<file path="src/rtl/range_counter_pkg.sv">
// Shared encodings for the range counter: step mode and count direction.
package range_counter_pkg;

    typedef enum logic {
        MODE_WRAP = 1'b0,
        MODE_SAT  = 1'b1
    } mode_e;

    typedef enum logic {
        DIR_DOWN = 1'b0,
        DIR_UP   = 1'b1
    } dir_e;

endpackage

</file>
<file path="src/rtl/range_counter_next.sv">
// Combinational next-count and terminal-count decode for range_counter.
module range_counter_next
    import range_counter_pkg::*;
#(
    parameter int unsigned WIDTH = 4
) (
    input  logic [WIDTH-1:0] count_q_i,
    input  logic             en_i,
    input  logic             up_dn_i,
    input  logic             mode_i,
    input  logic             load_i,
    input  logic [WIDTH-1:0] data_i,
    input  logic [WIDTH-1:0] lo_i,
    input  logic [WIDTH-1:0] hi_i,
    input  logic             oor_i,
    input  logic             cfg_err_i,
    output logic [WIDTH-1:0] count_d_o,
    output logic             tc_d_o
);

    logic sat;
    logic up;

    assign sat = (mode_i == MODE_SAT);
    assign up  = (up_dn_i == DIR_UP);

    always_comb begin
        count_d_o = count_q_i;
        tc_d_o    = 1'b0;
        if (load_i) begin
            count_d_o = data_i;
        end else if (en_i && !cfg_err_i) begin
            // Bounds are tested before +/-1, so the arithmetic never wraps mod 2^WIDTH.
            if (oor_i) begin
                count_d_o = up ? lo_i : hi_i;
            end else if (up) begin
                if (count_q_i == hi_i) begin
                    tc_d_o    = 1'b1;
                    count_d_o = sat ? hi_i : lo_i;
                end else begin
                    count_d_o = count_q_i + 1'b1;
                end
            end else begin
                if (count_q_i == lo_i) begin
                    tc_d_o    = 1'b1;
                    count_d_o = sat ? lo_i : hi_i;
                end else begin
                    count_d_o = count_q_i - 1'b1;
                end
            end
        end
    end

endmodule

</file>
<file path="src/rtl/range_counter.sv">
// Up/down counter bounded by runtime [lo,hi] with wrap or saturate at the bounds.
module range_counter
    import range_counter_pkg::*;
#(
    parameter int unsigned WIDTH   = 4,
    parameter int unsigned RST_VAL = 3
) (
    input  logic             clk,
    input  logic             rst,
    input  logic             en,
    input  logic             up_dn,
    input  logic             mode,
    input  logic             load,
    input  logic [WIDTH-1:0] data,
    input  logic [WIDTH-1:0] lo,
    input  logic [WIDTH-1:0] hi,
    output logic [WIDTH-1:0] count,
    output logic             tc,
    output logic             oor,
    output logic             cfg_err
);

    localparam logic [WIDTH-1:0] RST_COUNT = WIDTH'(RST_VAL);

    logic [WIDTH-1:0] count_q;
    logic [WIDTH-1:0] count_d;
    logic             tc_q;
    logic             tc_d;

    assign oor     = (count_q < lo) || (count_q > hi);
    assign cfg_err = (lo > hi);
    assign count   = count_q;
    assign tc      = tc_q;

    range_counter_next #(
        .WIDTH(WIDTH)
    ) u_next (
        .count_q_i (count_q),
        .en_i      (en),
        .up_dn_i   (up_dn),
        .mode_i    (mode),
        .load_i    (load),
        .data_i    (data),
        .lo_i      (lo),
        .hi_i      (hi),
        .oor_i     (oor),
        .cfg_err_i (cfg_err),
        .count_d_o (count_d),
        .tc_d_o    (tc_d)
    );

    always_ff @(posedge clk) begin
        if (rst) begin
            count_q <= RST_COUNT;
            tc_q    <= 1'b0;
        end else begin
            count_q <= count_d;
            tc_q    <= tc_d;
        end
    end

endmodule
</file>
<file path="config.mk">
export PLATFORM = ihp-sg13g2
export DESIGN_NAME = range_counter
export DESIGN_NICKNAME = d
export VERILOG_FILES = /design/src/rtl/range_counter_pkg.sv /design/src/rtl/range_counter_next.sv /design/src/rtl/range_counter.sv
export SDC_FILE = /design/constraint.sdc
export NUM_CORES = 1
export LEC_CHECK = 0
export BUFFER_PORTS_ARGS = -buffer_cell sg13g2_buf_2
export CORE_UTILIZATION = 44
export CTS_CLUSTER_SIZE = 7
export DETAILED_ROUTE_END_ITERATION = 7
export GPL_TIMING_DRIVEN = 0
export PLACE_DENSITY = 0.8
export SLEW_MARGIN = 5
export SYNTH_ARGS = -nofsm -noshare
export SYNTH_HDL_FRONTEND = slang
export SYNTH_HIERARCHICAL = 1
export SYNTH_SLANG_ARGS = --single-unit
</file>
<file path="constraint.sdc">
create_clock -name clk -period 1.45 [get_ports clk]
set_clock_uncertainty 0.15 [all_clocks]
set_input_delay 0.0725 -clock clk [delete_from_list [all_inputs] [get_ports clk]]
set_output_delay 0.0725 -clock clk [all_outputs]
set_load 0.03 [all_outputs]
</file>
<file path="ihp-sg13g2_excerpts/config.mk">
# Some lines of ihp-sg13g2/config.mk
# A value set with ?= is a default, which the design's own settings replace.
export DONT_USE_CELLS += \
sg13g2_lgcp_1 \
sg13g2_sighold \
sg13g2_slgcp_1 \
sg13g2_dfrbp_2
export CORE_MARGIN ?= 17.5
export PLACE_DENSITY ?= 0.65
export MIN_ROUTING_LAYER    ?= Metal2
export MAX_ROUTING_LAYER    ?= Metal5
</file>
<file path="ihp-sg13g2_excerpts/tech.lef">
# Some lines of ihp-sg13g2/lef/sg13g2_tech.lef
LAYER Metal2
  TYPE ROUTING ;
  DIRECTION VERTICAL ;
  PITCH 0.48 ;
  WIDTH 0.20 ;
END Metal2
LAYER Metal3
  TYPE ROUTING ;
  DIRECTION HORIZONTAL ;
  PITCH 0.42 ;
  WIDTH 0.20 ;
END Metal3
LAYER Metal4
  TYPE ROUTING ;
  DIRECTION VERTICAL ;
  PITCH 0.48 ;
  WIDTH 0.20 ;
END Metal4
LAYER Metal5
  TYPE ROUTING ;
  DIRECTION HORIZONTAL ;
  PITCH 0.42 ;
  WIDTH 0.20 ;
END Metal5
# Some lines of ihp-sg13g2/lef/sg13g2_stdcell.lef
SITE CoreSite
  CLASS CORE ;
  SIZE 0.48 BY 3.78 ;
END CoreSite
</file>
<file path="ihp-sg13g2_excerpts/setRC.tcl">
# Some lines of ihp-sg13g2/setRC.tcl
# kohm/um and pF/um, for estimates until the routed wires are extracted.
set_layer_rc -layer Metal2 -resistance 2.53519E-03 -capacitance 1.69121E-04
set_layer_rc -layer Metal3 -resistance 1.54329E-03 -capacitance 1.82832E-04
set_layer_rc -layer Metal4 -resistance 6.31424E-04 -capacitance 1.66454E-04
set_layer_rc -layer Metal5 -resistance 6.84051E-04 -capacitance 8.57431E-05
set_wire_rc -signal -resistance 2.07259E-03 -capacitance 1.73072E-04
set_wire_rc -clock -resistance 2.48603E-03 -capacitance 1.44812E-04
</file>
<file path="ihp-sg13g2_excerpts/cells.lib">
/* Excerpt of the cell library that the flow read, with its values unchanged. Cells: for some kinds
   of gate, the type with the most instances after synthesis of run 1. Some cells of the worst setup
   path after synthesis of run 1 are included. Some of that path's arcs have their delay table, in
   full. Of an arc's conditions, only those that set its delay on the path are kept. Other cells,
   attributes and tables are omitted. */
/* ihp-sg13g2/lib/sg13g2_stdcell_typ_1p20V_25C.lib */
library (sg13g2_stdcell_typ_1p20V_25C) {
  delay_model : table_lookup;
  capacitive_load_unit (1,pf);
  leakage_power_unit : "1pW";
  time_unit : "1ns";
  voltage_unit : "1V";
  nom_temperature : 25;
  nom_voltage : 1.2;
  operating_conditions (sg13g2_stdcell_typ_1p20V_25C) {
    process : 1;
    temperature : 25;
    voltage : 1.2;
  }
  lu_table_template (TIMING_DELAY_7x7ds1) {
    variable_1 : input_net_transition;
    variable_2 : total_output_net_capacitance;
  }
  cell (sg13g2_a21o_1) {
    area : 12.7008;
    pin (X) {
      direction : "output";
      function : "((A1*A2)+B1)";
      max_capacitance : 0.3;
      timing () {
        related_pin : "A2";
        timing_sense : positive_unate;
        timing_type : combinational;
        when : "!B1";
        cell_rise (TIMING_DELAY_7x7ds1) {
          index_1 ("0.0186, 0.0966, 0.174, 0.3294, 0.6408, 1.263, 2.5074");
          index_2 ("0.001, 0.0234, 0.039, 0.0648, 0.108, 0.18, 0.3");
          values ( \
            "0.0846909, 0.155278, 0.199183, 0.271057, 0.390935, 0.59023, 0.922085", \
            "0.117911, 0.188922, 0.232824, 0.304773, 0.424575, 0.62442, 0.95584", \
            "0.142171, 0.214277, 0.258252, 0.330322, 0.450171, 0.649512, 0.981379", \
            "0.17877, 0.252846, 0.296815, 0.3688, 0.488619, 0.687889, 1.01985", \
            "0.232075, 0.311295, 0.355585, 0.427341, 0.546953, 0.74658, 1.07855", \
            "0.304253, 0.394796, 0.439326, 0.510855, 0.629981, 0.829792, 1.16153", \
            "0.400099, 0.509819, 0.556676, 0.629451, 0.749362, 0.949057, 1.28164" \
          );
        }
      }
    }
    pin (A1) {
      direction : "input";
      capacitance : 0.00271758;
    }
    pin (A2) {
      direction : "input";
      capacitance : 0.00280734;
    }
    pin (B1) {
      direction : "input";
      capacitance : 0.00263163;
    }
  }
  cell (sg13g2_a21oi_1) {
    area : 9.072;
    cell_leakage_power : 114.477;
    pin (Y) {
      direction : "output";
      function : "!((A1*A2)+B1)";
      max_capacitance : 0.3;
    }
    pin (A1) {
      direction : "input";
      capacitance : 0.00301392;
    }
    pin (A2) {
      direction : "input";
      capacitance : 0.00304949;
    }
    pin (B1) {
      direction : "input";
      capacitance : 0.00287829;
    }
  }
  cell (sg13g2_mux2_1) {
    area : 18.144;
    cell_leakage_power : 246.339;
    pin (X) {
      direction : "output";
      function : "(!S*A0)+(S*A1)";
      max_capacitance : 0.3;
    }
    pin (A0) {
      direction : "input";
      capacitance : 0.00278055;
    }
    pin (A1) {
      direction : "input";
      capacitance : 0.00288461;
    }
    pin (S) {
      direction : "input";
      capacitance : 0.00505031;
    }
  }
  cell (sg13g2_nor3_1) {
    area : 9.072;
    pin (Y) {
      direction : "output";
      function : "!(A+B+C)";
      max_capacitance : 0.3;
      timing () {
        related_pin : "B";
        timing_sense : negative_unate;
        timing_type : combinational;
        cell_fall (TIMING_DELAY_7x7ds1) {
          index_1 ("0.0186, 0.0966, 0.174, 0.3294, 0.6408, 1.263, 2.5074");
          index_2 ("0.001, 0.0234, 0.039, 0.0648, 0.108, 0.18, 0.3");
          values ( \
            "0.0273602, 0.0768107, 0.110157, 0.165141, 0.257053, 0.410222, 0.665257", \
            "0.0555303, 0.123415, 0.159222, 0.215354, 0.307246, 0.460181, 0.715334", \
            "0.071386, 0.158705, 0.200644, 0.26168, 0.356224, 0.509528, 0.764505", \
            "0.0924749, 0.211859, 0.265388, 0.339547, 0.445844, 0.605727, 0.861685", \
            "0.12004, 0.28928, 0.362413, 0.460102, 0.592818, 0.779161, 1.054", \
            "0.152371, 0.3957, 0.500718, 0.635132, 0.816247, 1.05449, 1.38434", \
            "0.185397, 0.52852, 0.68235, 0.879703, 1.13179, 1.46298, 1.8961" \
          );
        }
      }
    }
    pin (A) {
      direction : "input";
      capacitance : 0.00301098;
    }
    pin (B) {
      direction : "input";
      capacitance : 0.00302226;
    }
    pin (C) {
      direction : "input";
      capacitance : 0.00289876;
    }
  }
  cell (sg13g2_o21ai_1) {
    area : 9.072;
    cell_leakage_power : 126.64;
    pin (Y) {
      direction : "output";
      function : "!((A1+A2)*B1)";
      max_capacitance : 0.3;
    }
    pin (A1) {
      direction : "input";
      capacitance : 0.00337155;
    }
    pin (A2) {
      direction : "input";
      capacitance : 0.0033406;
    }
    pin (B1) {
      direction : "input";
      capacitance : 0.00320963;
    }
  }
  cell (sg13g2_xor2_1) {
    area : 14.5152;
    cell_leakage_power : 184.817;
    pin (X) {
      direction : "output";
      function : "(A^B)";
      max_capacitance : 0.3;
    }
    pin (A) {
      direction : "input";
      capacitance : 0.00574527;
    }
    pin (B) {
      direction : "input";
      capacitance : 0.00513561;
    }
  }
}
</file>
==> The excerpt's cells in the synthesized netlist of run 1 <==
{ "synth_cells_by_type": {"columns": ["cell", "count", "total_area_um2"], "rows": [
  ["a21oi_1", 15, 136.1],
  ["mux2_1", 12, 217.7],
  ["o21ai_1", 12, 108.9],
  ["xor2_1", 11, 159.7],
  ["nor3_1", 4, 36.3],
  ["a21o_1", 1, 12.7],
  ["other types (25)", 80, 1045.0],
  ["total", 135, 1716.3]
]} }

==> Slew, load and delay along the worst setup path after synthesis of run 1 <==
No wires, ideal clock.
{ "synth_path_start": {"path_kind": "reg-to-reg", "launch_clk_at_ns": 0.0000} }
{ "synth_path_arcs": {"columns": ["cell", "arc", "edges", "input_transition_ns", "load_cap_pF", "arc_delay_ns"], "rows": [
  ["dfrbpq_1", "CLK to Q", "rise to rise", 0.0000, 0.0559, 0.3028],
  ["nor2b_2", "B_N to Y", "rise to rise", 0.2333, 0.0061, 0.1712],
  ["a21oi_1", "A2 to Y", "rise to fall", 0.0480, 0.0032, 0.0640],
  ["o21ai_1", "A2 to Y", "fall to rise", 0.0700, 0.0061, 0.1146],
  ["a21oi_1", "A2 to Y", "rise to fall", 0.1022, 0.0030, 0.0834],
  ["a22oi_1", "A2 to Y", "fall to rise", 0.0474, 0.0339, 0.2648],
  ["buf_4", "A to X", "rise to rise", 0.3164, 0.0268, 0.2057],
  ["nor3_1", "B to Y", "rise to fall", 0.0560, 0.0029, 0.0459],
  ["a221oi_1", "B1 to Y", "fall to rise", 0.0488, 0.0028, 0.1225],
  ["a21o_1", "A2 to X", "rise to rise", 0.1073, 0.0023, 0.1254],
  ["nor2b_1", "B_N to Y", "rise to rise", 0.0270, 0.0014, 0.0779]
]} }
{ "synth_path_end": {"t_arrival_ns": 1.5782, "t_required_ns": 1.1807, "slack_ns": -0.3975} }

==> results of run 1 <==
sequential cells by signal, indices dropped and copies added (netlist names):
name / count
count: 4
tc: 1
worst max-delay path, stage by stage, from the launching register on:
cell,delay [ns]
sg13g2_dfrbpq_2,0.21
sg13g2_nor2b_2,0.13
sg13g2_a21oi_2,0.06
sg13g2_o21ai_1,0.15
sg13g2_a21oi_1,0.13
sg13g2_a22oi_1,0.16
sg13g2_buf_4,0.17
sg13g2_buf_1,0.09
sg13g2_a221oi_1,0.05
sg13g2_o21ai_1,0.07
sg13g2_a221oi_1,0.08
sg13g2_or2_1,0.12
Yosys cell counts (all sizes together) (4+ instances only):
master and number:
nor2 5, nand2b 4, a221oi 4, inv 11
nor3 4, a21oi 16, xor2 11, o21ai 12
nor2b 12, nand3 5, nand2 8, mux2 13
dfrbpq 5, buf 8
per-layer routing:
layer,share of wire,vias to the layer above,global-route usage
Metal1,-,577,-
Metal4,0.076,0,0.00106
Metal3,0.39,60,0.0863
Metal5,0,-,0
Metal2,0.53,541,0.178
per-stage QoR:
step	power, mW	instances
CTS	0.579	186
floorplan	0.388	139
detailed placement	0.461	167
finish	0.631	191
global placement	0.448	161
global route	0.663	191
final timing paths:
kind,endpoint,cells after the start,start,slack (ns)
max reg2reg,count[0],11,count[0],-0.23
min,count[2],2,rst,-0.08
min reg2reg,count[2],4,count[2],0.45
max,count[0],11,count[0],-0.23
placed cells by master, fill, tap and decap left out, types with 2 or more instances in the layout:
master / instances
sg13g2_a21oi_1: 13
sg13g2_a21oi_2: 3
sg13g2_a221oi_1: 4
sg13g2_a22oi_1: 2
sg13g2_buf_1: 17
sg13g2_buf_16: 4
sg13g2_buf_2: 28
sg13g2_buf_4: 4
sg13g2_buf_8: 6
sg13g2_dfrbpq_1: 2
sg13g2_dfrbpq_2: 3
sg13g2_inv_1: 12
sg13g2_mux2_1: 12
sg13g2_nand2_1: 8
sg13g2_nand2b_1: 4
sg13g2_nand3_1: 5
sg13g2_nand3b_1: 2
sg13g2_nor2_1: 4
sg13g2_nor2b_1: 7
sg13g2_nor2b_2: 5
sg13g2_nor3_1: 3
sg13g2_nor4_2: 2
sg13g2_o21ai_1: 12
sg13g2_or2_1: 3
sg13g2_tiehi: 5
sg13g2_xnor2_1: 2
sg13g2_xor2_1: 11
cell families (layout without fill, tap and decap cells):
logic type / count (synthesis) / in the layout
compound gates: 35 / 35
buf+inv: 19 / 71
simple gates: 49 / 49
other cells: 1 / 5
flops: 5 / 5
xor+xnor: 13 / 13
mux: 13 / 13
final cells by class:
class / count / area (µm²) / area share
multi-input combinational: 110 / 1290 / 0.537
timing repair buffer: 49 / 595 / 0.248
sequential: 5 / 250 / 0.104
buffer: 7 / 136 / 0.0568
inverter: 11 / 59.9 / 0.0250
tie: 5 / 36.3 / 0.0151
clock buffer: 3 / 27.2 / 0.0114
clock inverter: 1 / 5.44 / 0.00227
power groups by stage:
stage / Combinational, mW / Sequential, mW / Clock (mW)
2_1_floorplan: 0.176 / 0.212 / 0
3_3_place_gp: 0.242 / 0.206 / 0
3_5_place_dp: 0.255 / 0.207 / 0
4_1_cts: 0.296 / 0.203 / 0.0799
5_1_grt: 0.371 / 0.206 / 0.0869
6_report: 0.347 / 0.205 / 0.0794
what timing repair did:
item	4_1_cts	5_1_grt
resized for setup	16	14
endpoints found under the setup margin	5	6
pin swaps	18	10
endpoints found under the hold margin	5	3
setup buffers	16	6
==> metrics.sh, run 1 <==
STATUS='complete, but fails checks'
VIOLATIONS='hold timing, setup timing'
CP_DATA_REQUIRED_TIME_NS=1.33
YS.WARNINGS.COUNT=4
TIMING.SETUP.CRITICAL_PATH_CLASS='flop to flop'
CRITPATHLAUNCHTYPE='flop'
CORE_REGION_AREA_UM2=3740
MAXCAPVIOLCOUNT=0
POWER_FRAC_COMB=0.549
HOLD_PATH_CLASS='primary input to flop'
DIE_W_UM=97.5
TIMING.SETUP.TNS_NS=-1.14
CRIT_FANOUT=8
NETSW_mW=0.206
FIRST_GLOBAL_VIAS=1107
NUM-FILL-CELLS=183
GRT_PASS1_WL_MM=6.80
LAYOUT.CELL_AREA.NON_FILLER_UM2=2400
GRT_ANTENNA_BEFORE_REPAIR=0
YOSYSSEQAREASHARE=0.143
ROUTED_WIRE_LENGTH_PER_INSTANCE_UM=23.6
POSTSYNTHREGISTERBITS=5
POWER_FRAC_SEQ=0.325
SYNTH.TOP_CELL.AREA_SHARE=0.143
VIAS=1178
CTS_INSERTED_BUFFERS=3
FP.DIEAREA_UM2=9500
CTS.SINKS=5
DRT_PRE_ANTENNA_ITERS=4
SYNTH-COMPOUND-AREA-SHARE=0.205
WL_METAL4_UM=341
DIE_Y_UM=97.5
SLEW_HEADROOM=0.913
DETAIL-ROUTE-ANTENNA-NETS=0
MIN_PERIOD_NS=1.68
CP.ARRIVAL_NS=1.56
FIN_WORST_HOLD_SLACK_NS=-0.0783
DPL-INSTANCE-AREA_UM2=1990
DETAILEDPLACE.WORSTSLACK_NS=-0.381
P_INT_mW=0.425
SHARE_CLK_OF_TOTAL_POWER=0.126
AVGSYNTHCELLAREA_UM2=12.7
DRT_VIA_DENSITY=6.17
LEADING_AREA_CONTRIBUTOR_AFTER_SYNTHESIS='sg13g2_dfrbpq_1'
RSZ_0062_RAISED_AFTER_GLOBAL_ROUTING='true'
DRT-METAL2-WL_MM=2.40
SYNTHTOPCELLSBYAREA='sg13g2_dfrbpq_1 (14%), sg13g2_mux2_1 (13%), sg13g2_xor2_1 (9.3%), sg13g2_a21oi_1 (7.9%), sg13g2_o21ai_1 (6.3%)'
DRIVE_ABOVE_1_SHARE=0.304
DRCVIOLATIONCOUNT=0
IOPINCOUNT=25
POSTSYNTHCELLCOUNT=135
CTS-ROOT-BUF='sg13g2_buf_2'
FINAL_CRITICAL_PATH_SETUP_SLACK_NS=-0.235
CORE.ROWCOUNT=16
MAX_FREQ_GHz=0.593
SYNTH.CELL_AREA_UM2=1720
SYNTH_SIMPLE_GATE_AREA_FRAC=0.277
SYN_TO_FINAL_GROWTH_PCT=39.6
GRT_OVERFLOW_TOTAL=0
PLACE.PORT_BUFFERS=22
GLOBALROUTETOTALUTIL=0.0631
COUNT_OF_INSERTED_TAPCELLS=0
FINALWIRELENGTH_MM=4.52
SLEW_VIOL_FINAL=0
SLEW_OF_THE_PIN_WITH_THE_LOWEST_SLEW_MARGIN_NS=0.217
CLKLATENCYLATEPIN_NS=0.14
LARGEST_NET_DEGREE_AT_THE_START_OF_GLOBAL_ROUTING=9
FINAL.PERIOD_UTILIZATION=1.16
FINALWEIGHTEDCONGESTION=0.469
H_TREE_LVLS=1
POST_SYNTH_MUX_AREA_SHARE=0.138
END_KIND='flop'
SYNTH_XOR_XNOR_AREA_SHARE=0.110
SYNTH_FLOP_CELL='sg13g2_dfrbpq_1'
IRDROPWORSTVDD_mV=1.32
LONGEST_CLK_PATH_BUFS=2
CELLLEAKAGEPOWER_nW=107
CTS_TREE='built'
FINAL_UTIL=0.640
HOLD_VIOL=3
P_SW_FRAC=0.327
P_PER_AREA_nW_PER_UM2=263
WORST_SETUP_HOLD_PATH_CLK_SLEW_NS=0.04
DRV_FANOUT=0
SETUP-VIOLATIONS-FINAL=6
DP_HPWL_MM=3.10
ANTENNA-DIODE-COUNT=0
SYNTH_COMB_AREA_LEADER='simple AND/OR/NAND/NOR gates'
METAL3_WIRELENGTH_MM=1.78
SYNTH_CELL_TYPE_COUNT=31
LAYOUT.NETS=210
DRTITER0DRC=119
INITIAL_CORE_UTIL=0.458
Power figures use the tool's default switching activity.
==> inputs of run 2 (changes only) <==
Settings changed: ABC_AREA set to 1.
==> run 2 against run 1 <==
Compared with the run above: the flow now finishes without violations; final area is 4.7% lower; register-to-register slack better by 0.32 ns; sequential power hardly changed; via count is 1.9% higher; largest cell class unchanged.
==> metrics.sh, run 2 <==
GLOBALROUTETOTALUTIL=0.0590
LAYOUT.NETS=253
POSTSYNTHREGISTERBITS=5
FINAL.PERIOD_UTILIZATION=0.944
GRT_OVERFLOW_TOTAL=0
ANTENNA-DIODE-COUNT=0
DRV_FANOUT=0
DRTITER0DRC=96
H_TREE_LVLS=1
SYNTH.TOP_CELL.AREA_SHARE=0.247
MAXCAPVIOLCOUNT=0
FIRST_GLOBAL_VIAS=1196
TIMING.CRITICAL_PATH.SLOWEST_STAGE_CELL='sg13g2_dfrbpq_2'
IOPINCOUNT=25
GR_UTIL_METAL3=0.101
MAX_FREQ_GHz=0.730
PLACE.PORT_BUFFERS=21
SYNTHMOSTINSTANTIATEDCELL='sg13g2_nand2_1'
HOLD_VIOL=0
DETAIL-ROUTE-ANTENNA-NETS=0
CELLLEAKAGEPOWER_nW=107
WORSTREG2REGSTART='count[1]'
ROUTED_WIRE_LENGTH_PER_INSTANCE_UM=18.0
DRIVE_ABOVE_1_SHARE=0.222
RSZ_0062_RAISED_AFTER_GLOBAL_ROUTING='true'
SLEW_OF_THE_PIN_WITH_THE_LOWEST_SLEW_MARGIN_NS=0.160
SYNTH.CELL_AREA_UM2=1850
TIMING.SETUP.CRITICAL_PATH_CLASS='flop to flop'
COUNT_OF_INSERTED_TAPCELLS=0
CORE_REGION_AREA_UM2=3890
DRT_VIA_DENSITY=5.13
SYNTH_FLOP_CELL='sg13g2_dfrbpq_1'
YOSYSSEQAREASHARE=0.132
HOLD_PATH_CLASS='primary input to flop'
YS.WARNINGS.COUNT=4
WORSTHOLDENDPOINT='tc'
LAYOUT_COMMON_CELLS='sg13g2_nand2_1 (59), sg13g2_buf_2 (26), sg13g2_inv_1 (23)'
DIE_Y_UM=99.8
GROUTE.LAYER.METAL4.USAGE=0
LARGEST_NET_DEGREE_AT_THE_START_OF_GLOBAL_ROUTING=9
POSTSYNTHCELLCOUNT=189
FINALWEIGHTEDCONGESTION=0.472
RR_ENDPOINT='count[3]'
WORST_SETUP_HOLD_PATH_CLK_SLEW_NS=0.04
CRIT_FANOUT=8
LEADING_AREA_CONTRIBUTOR_AFTER_SYNTHESIS='sg13g2_nand2_1'
CTS-ROOT-BUF='sg13g2_buf_2'
GRT_PASS1_WL_MM=6.62
GRT-BUSIEST-LAYER='Metal2'
SYNTHTOPCELLSBYAREA='sg13g2_nand2_1 (25%), sg13g2_dfrbpq_1 (13%), sg13g2_a21oi_1 (10%), sg13g2_xnor2_1 (9.4%), sg13g2_nor2_1 (6.7%)'
LONGEST_CLK_PATH_BUFS=2
STATUS='completed'
SLEW_VIOL_FINAL=0
LAYOUT_COMMONEST_CELL='sg13g2_nand2_1'
DIE_W_UM=99.8
FLIP_FLOP_COUNT_OF_THE_LARGEST_REGISTER_ALL_COPIES_AND_WORDS_ADDED=4
MAX_STAGE_DELAY_NS=0.20
DP_HPWL_MM=3.21
AVGSYNTHCELLAREA_UM2=9.78
WORST-R2R-CELL-COUNT=14
GRT_ANTENNA_BEFORE_REPAIR=0
SETUP.REG_TO_REG.WORST_SLACK_NS=0.08
DRCVIOLATIONCOUNT=0
LAYOUT.CELL_AREA.NON_FILLER_UM2=2280
MIN_PERIOD_NS=1.37
FIN_WORST_HOLD_SLACK_NS=0.00770
P_PER_AREA_nW_PER_UM2=247
DRT_PRE_ANTENNA_ITERS=4
SYNTH_TOP_CELLS_BY_COUNT='sg13g2_nand2_1 (63), sg13g2_inv_1 (22), sg13g2_a21oi_1 (21), sg13g2_nor2_1 (17), sg13g2_xnor2_1 (12)'
IRDROPWORSTVDD_mV=2.54
FINALWIRELENGTH_MM=4.22
CTS.SINKS=5
FINAL_UTIL=0.587
SYN_TO_FINAL_GROWTH_PCT=23.6
CTS_TREE='built'
VIAS=1200
HOLDCRITSTARTPOINT='load'
CTS_INSERTED_BUFFERS=3
GRT.METAL2_USAGE=0.139
CRITICAL_PATH_CELL_BY_CELL='buf_8 > inv_2 > nor2_1 > nor2_1 > nand2_1 > a21oi_2 > nand2_2 > inv_4 > buf_1 > nand3_1 > nand2_1 > nand2_1 > nand2_1 > nor2b_1'
CLKLATENCYLATEPIN_NS=0.14
END_KIND='flop'
FP.DIEAREA_UM2=9960
SYNTH_CELL_TYPE_COUNT=22
DPL-INSTANCE-AREA_UM2=2120
SLEW_HEADROOM=0.936
SETUP-VIOLATIONS-FINAL=0
CRIT_PATH_FREQUENT_CELL='sg13g2_nand2_1'
WORST_HOLD_PATH.NUM_CELLS=3
CORE.ROWCOUNT=16
CP.ARRIVAL_NS=1.24
CP_DATA_REQUIRED_TIME_NS=1.32
CRITPATHLAUNCHTYPE='flop'
INITIAL_CORE_UTIL=0.475
## run 2: cell types whose count changed in the layout (fill, tap and decap cells not counted), moves of 6 or more
cell            previous run  this run
sg13g2_a21oi_1            13        19
sg13g2_inv_1              12        23
sg13g2_mux2_1             12         0
sg13g2_nand2_1             8        59
sg13g2_nand2_2             0         6
sg13g2_nor2_1              4        17
sg13g2_o21ai_1            12         4
sg13g2_xnor2_1             2        12
## run 2: layout make-up
type | instances | area [µm²]
buffer | 5 | 85.3
clock buffer | 3 | 27.2
clock inverter | 1 | 5.44
fill | 254 | 1610
inverter | 25 | 145
multi-input combinational | 153 | 1400
sequential | 5 | 252
tie | 5 | 36.3
timing repair buffer | 37 | 334
## run 2: layer usage
layer / part of all wire / vias up / wire (µm)
Metal1: - / 671 / -
Metal2: 0.51 / 513 / 2160
Metal3: 0.47 / 16 / 2000
Metal4: 0.012 / 0 / 52
Metal5: 0 / - / 0
## run 2: cell families after synthesis
kind of cell	Yosys count	synth area share
XOR/XNOR	19	0.149
AND/OR/NAND/NOR	106	0.451
AO/OA/AOI/OAI	28	0.140
flip-flops	5	0.132
buffers and inverters	30	0.123
other	1	0.00393
## run 2: per-stage QoR
stage                     cells  power [mW]  setup TNS (ns)  setup WS [ns]
after floorplan             193       0.384               0         0.0272
after global routing        234       0.608         -0.0543        -0.0314
after CTS                   226       0.542               0         0.0348
after global placement      214       0.450               0         0.0196
final                       234       0.564               0         0.0808
after detailed placement    220       0.457          -0.430         -0.138
## run 2: worst max-delay path, delay by kind of cell, from the launching register on
family	cells	cell delay [ns]
AND/OR/NAND/NOR	9	0.56
buffers and inverters	4	0.27
flip-flops	1	0.20
AO/OA/AOI/OAI	1	0.08
## run 2: what timing repair did
item	4_1_cts	5_1_grt
gates resized for setup	4	8
hold endpoints to repair	4	0
setup buffers	1	8
hold buffers	1	0
endpoints found under the setup margin	5	5
pin swaps	1	5
## run 2: worst max-delay path by stage
stage | start | endpoint | slack, ns | cells after the start
final | count[1] | count[3] | 0.08 | 14
after global routing | count[2] | count[2] | -0.03 | 12
after detailed placement | count[1] | count[1] | -0.14 | 14
after CTS | count[1] | count[1] | 0.03 | 14
after global placement | count[2] | count[1] | 0.02 | 13
after floorplan | count[0] | count[1] | 0.03 | 14
## run 2: power breakdown
part           total, mW  internal (mW)  switching [mW]
Clock             0.0735         0.0425          0.0309
Sequential         0.205          0.195          0.0101
Combinational      0.285          0.124           0.162
==> inputs of run 3 (changes only) <==
--- a/config.mk
+++ b/config.mk
@@ -6,5 +6,4 @@
 export NUM_CORES = 1
 export LEC_CHECK = 0
-export ABC_AREA = 1
 export BUFFER_PORTS_ARGS = -buffer_cell sg13g2_buf_2
 export CORE_UTILIZATION = 44
--- a/constraint.sdc
+++ b/constraint.sdc
@@ -3,3 +3,3 @@
 set_input_delay 0.0725 -clock clk [delete_from_list [all_inputs] [get_ports clk]]
 set_output_delay 0.0725 -clock clk [all_outputs]
-set_load 0.03 [all_outputs]
+set_load 0.01 [all_outputs]
==> run 3 against run 2 <==
Compared with the run above: non-clock buffer count grew 9; sequential power barely moved; the flow now finishes with violations (hold timing, setup timing); clock power increased by 3.9%; via count fell by 7.4%; count of clock-buffer cells in the layout stayed put; final area down 2.6%; critical path depth decreased by 3; critical path type unchanged; fmax down 16%; largest power group unchanged.
==> metrics.sh, run 3 (synthesis gave the netlist of run 1 again) <==
STATUS='complete, but fails checks'
VIOLATIONS='hold timing, setup timing'
GRT_PASS1_WL_MM=6.65
CRIT_PATH_FREQUENT_CELL='sg13g2_nor2b_2'
FINAL.PERIOD_UTILIZATION=1.12
SLEW_OF_THE_PIN_WITH_THE_LOWEST_SLEW_MARGIN_NS=0.320
CP.ARRIVAL_NS=1.50
RSZ_0062_RAISED_AFTER_GLOBAL_ROUTING='true'
CP_DATA_REQUIRED_TIME_NS=1.32
LARGEST_NET_DEGREE_AT_THE_START_OF_GLOBAL_ROUTING=9
TIMING.CRITICAL_PATH.SLOWEST_STAGE_CELL='sg13g2_dfrbpq_2'
FLIP_FLOP_COUNT_OF_THE_LARGEST_REGISTER_ALL_COPIES_AND_WORDS_ADDED=4
NETSW_mW=0.176
TIMING.SETUP.CRITICAL_PATH_CLASS='flop to flop'
LAYOUT_COMMONEST_CELL='sg13g2_buf_2'
CORE_REGION_AREA_UM2=3740
H_TREE_LVLS=1
DETAIL-ROUTE-ANTENNA-NETS=0
IRDROPWORSTVDD_mV=3.66
CORE.ROWCOUNT=16
MIN_PERIOD_NS=1.63
GLOBALROUTETOTALUTIL=0.0616
END_KIND='flop'
ANTENNA-DIODE-COUNT=0
PLACE.PORT_BUFFERS=22
P_INT_mW=0.394
LAYOUT.NETS=205
DRT_PRE_ANTENNA_ITERS=4
CTS_TREE='built'
GRT_ANTENNA_BEFORE_REPAIR=0
SYN_TO_FINAL_GROWTH_PCT=29.6
WL_METAL4_UM=195
MAX_FREQ_GHz=0.613
DETAILEDPLACE.WORSTSLACK_NS=-0.423
FIN_WORST_HOLD_SLACK_NS=-0.0712
MAXCAPVIOLCOUNT=0
P_PER_AREA_nW_PER_UM2=256
MAX_STAGE_DELAY_NS=0.20
SHARE_CLK_OF_TOTAL_POWER=0.134
P_SW_FRAC=0.309
COUNT_OF_INSERTED_TAPCELLS=0
FIRST_GLOBAL_VIAS=1067
VIAS=1111
DIE_W_UM=97.5
POWER_FRAC_SEQ=0.358
CRIT_FANOUT=7
GRT_OVERFLOW_TOTAL=0
DP_HPWL_MM=3.08
FINAL_CRITICAL_PATH_SETUP_SLACK_NS=-0.181
FP.DIEAREA_UM2=9500
TIMING.SETUP.TNS_NS=-0.674
FINALWIRELENGTH_MM=4.10
CRITICAL_PATH_CELL_BY_CELL='buf_2 > nor2b_2 > a21oi_2 > o21ai_1 > nand3_1 > a22oi_1 > buf_4 > nor2b_2 > a221oi_1 > a21o_1 > nor2b_2'
FINALWEIGHTEDCONGESTION=0.472
DIE_Y_UM=97.5
SLEW_VIOL_FINAL=0
METAL3_WIRELENGTH_MM=1.59
DRIVE_ABOVE_1_SHARE=0.296
DRT_VIA_DENSITY=5.97
WORST_SETUP_HOLD_PATH_CLK_SLEW_NS=0.03
IOPINCOUNT=25
HOLD_VIOL=4
DPL-INSTANCE-AREA_UM2=1990
LONGEST_CLK_PATH_BUFS=2
NUM-FILL-CELLS=215
CTS_INSERTED_BUFFERS=3
ROUTED_WIRE_LENGTH_PER_INSTANCE_UM=22.0
LAYOUT.CELL_AREA.NON_FILLER_UM2=2220
SETUP-VIOLATIONS-FINAL=6
CLKLATENCYLATEPIN_NS=0.14
LAYOUT_COMMON_CELLS='sg13g2_buf_2 (32), sg13g2_a21oi_1 (14)'
CRITPATHLAUNCHTYPE='flop'
SLEW_HEADROOM=0.872
DRTITER0DRC=100
HOLD_PATH_CLASS='primary input to flop'
FINAL_UTIL=0.594
POWER_FRAC_COMB=0.508
DRV_FANOUT=0
CTS-ROOT-BUF='sg13g2_buf_2'
CTS.SINKS=5
INITIAL_CORE_UTIL=0.458
DRT-METAL2-WL_MM=2.32
DRCVIOLATIONCOUNT=0
CELLLEAKAGEPOWER_nW=109
==> run 3: repair_timing <==
item / 4_1_cts / 5_1_grt
setup buffers: 15 / 4
gates resized for setup: 14 / 9
pin swaps: 12 / 8
endpoints found under the hold margin: 5 / 5
endpoints found under the setup margin: 5 / 6
==> run 3: metrics by stage <==
stage	instances	total power, mW
floorplan	139	0.377
global placement	161	0.437
detailed placement	167	0.449
CTS	184	0.549
global route	186	0.606
finish	186	0.570
==> run 3: layout make-up <==
cell class              count  area [µm²]  share of cell area
flip-flops and latches      5         250               0.113
clock inverters             1        5.44             0.00245
inverters                  11        59.9              0.0269
clock buffers               3        27.2              0.0122
repair buffers             45         481               0.216
plain buffers               6        90.7              0.0408
multi-input cells         110        1270               0.573
tie cells                   5        36.3              0.0163
==> run 3: power groups by stage <==
stage | Sequential, mW | Combinational, mW | Clock (mW)
final | 0.204 | 0.290 | 0.0764
after global routing | 0.205 | 0.315 | 0.0861
after CTS | 0.204 | 0.266 | 0.0782
after detailed placement | 0.207 | 0.242 | 0
after global placement | 0.207 | 0.230 | 0
after floorplan | 0.206 | 0.172 | 0
==> run 3: final timing paths <==
check / startpoint / endpoint / slack, ns / depth (start not counted)
worst max-delay path: count[0] / count[3] / -0.18 / 11
worst min-delay path: rst / count[3] / -0.07 / 2
worst max register to register: count[0] / count[3] / -0.18 / 11
worst min register to register: count[2] / count[2] / 0.43 / 4
==> run 3: critical path, delay by kind of cell (launching register included) <==
kind                   cells  cell delay (ns)
AO/OA/AOI/OAI              5             0.63
AND/OR/NAND/NOR            4             0.29
flip-flops                 1             0.20
buffers and inverters      2             0.23
==> run 3: metal layers <==
metal   global-route usage  share of wire  vias to the layer above
Metal3              0.0828           0.39                       39
Metal2               0.175           0.57                      504
Metal4             0.00159          0.048                        0
Metal1                   -              -                      568
Metal5                   0              0                        -
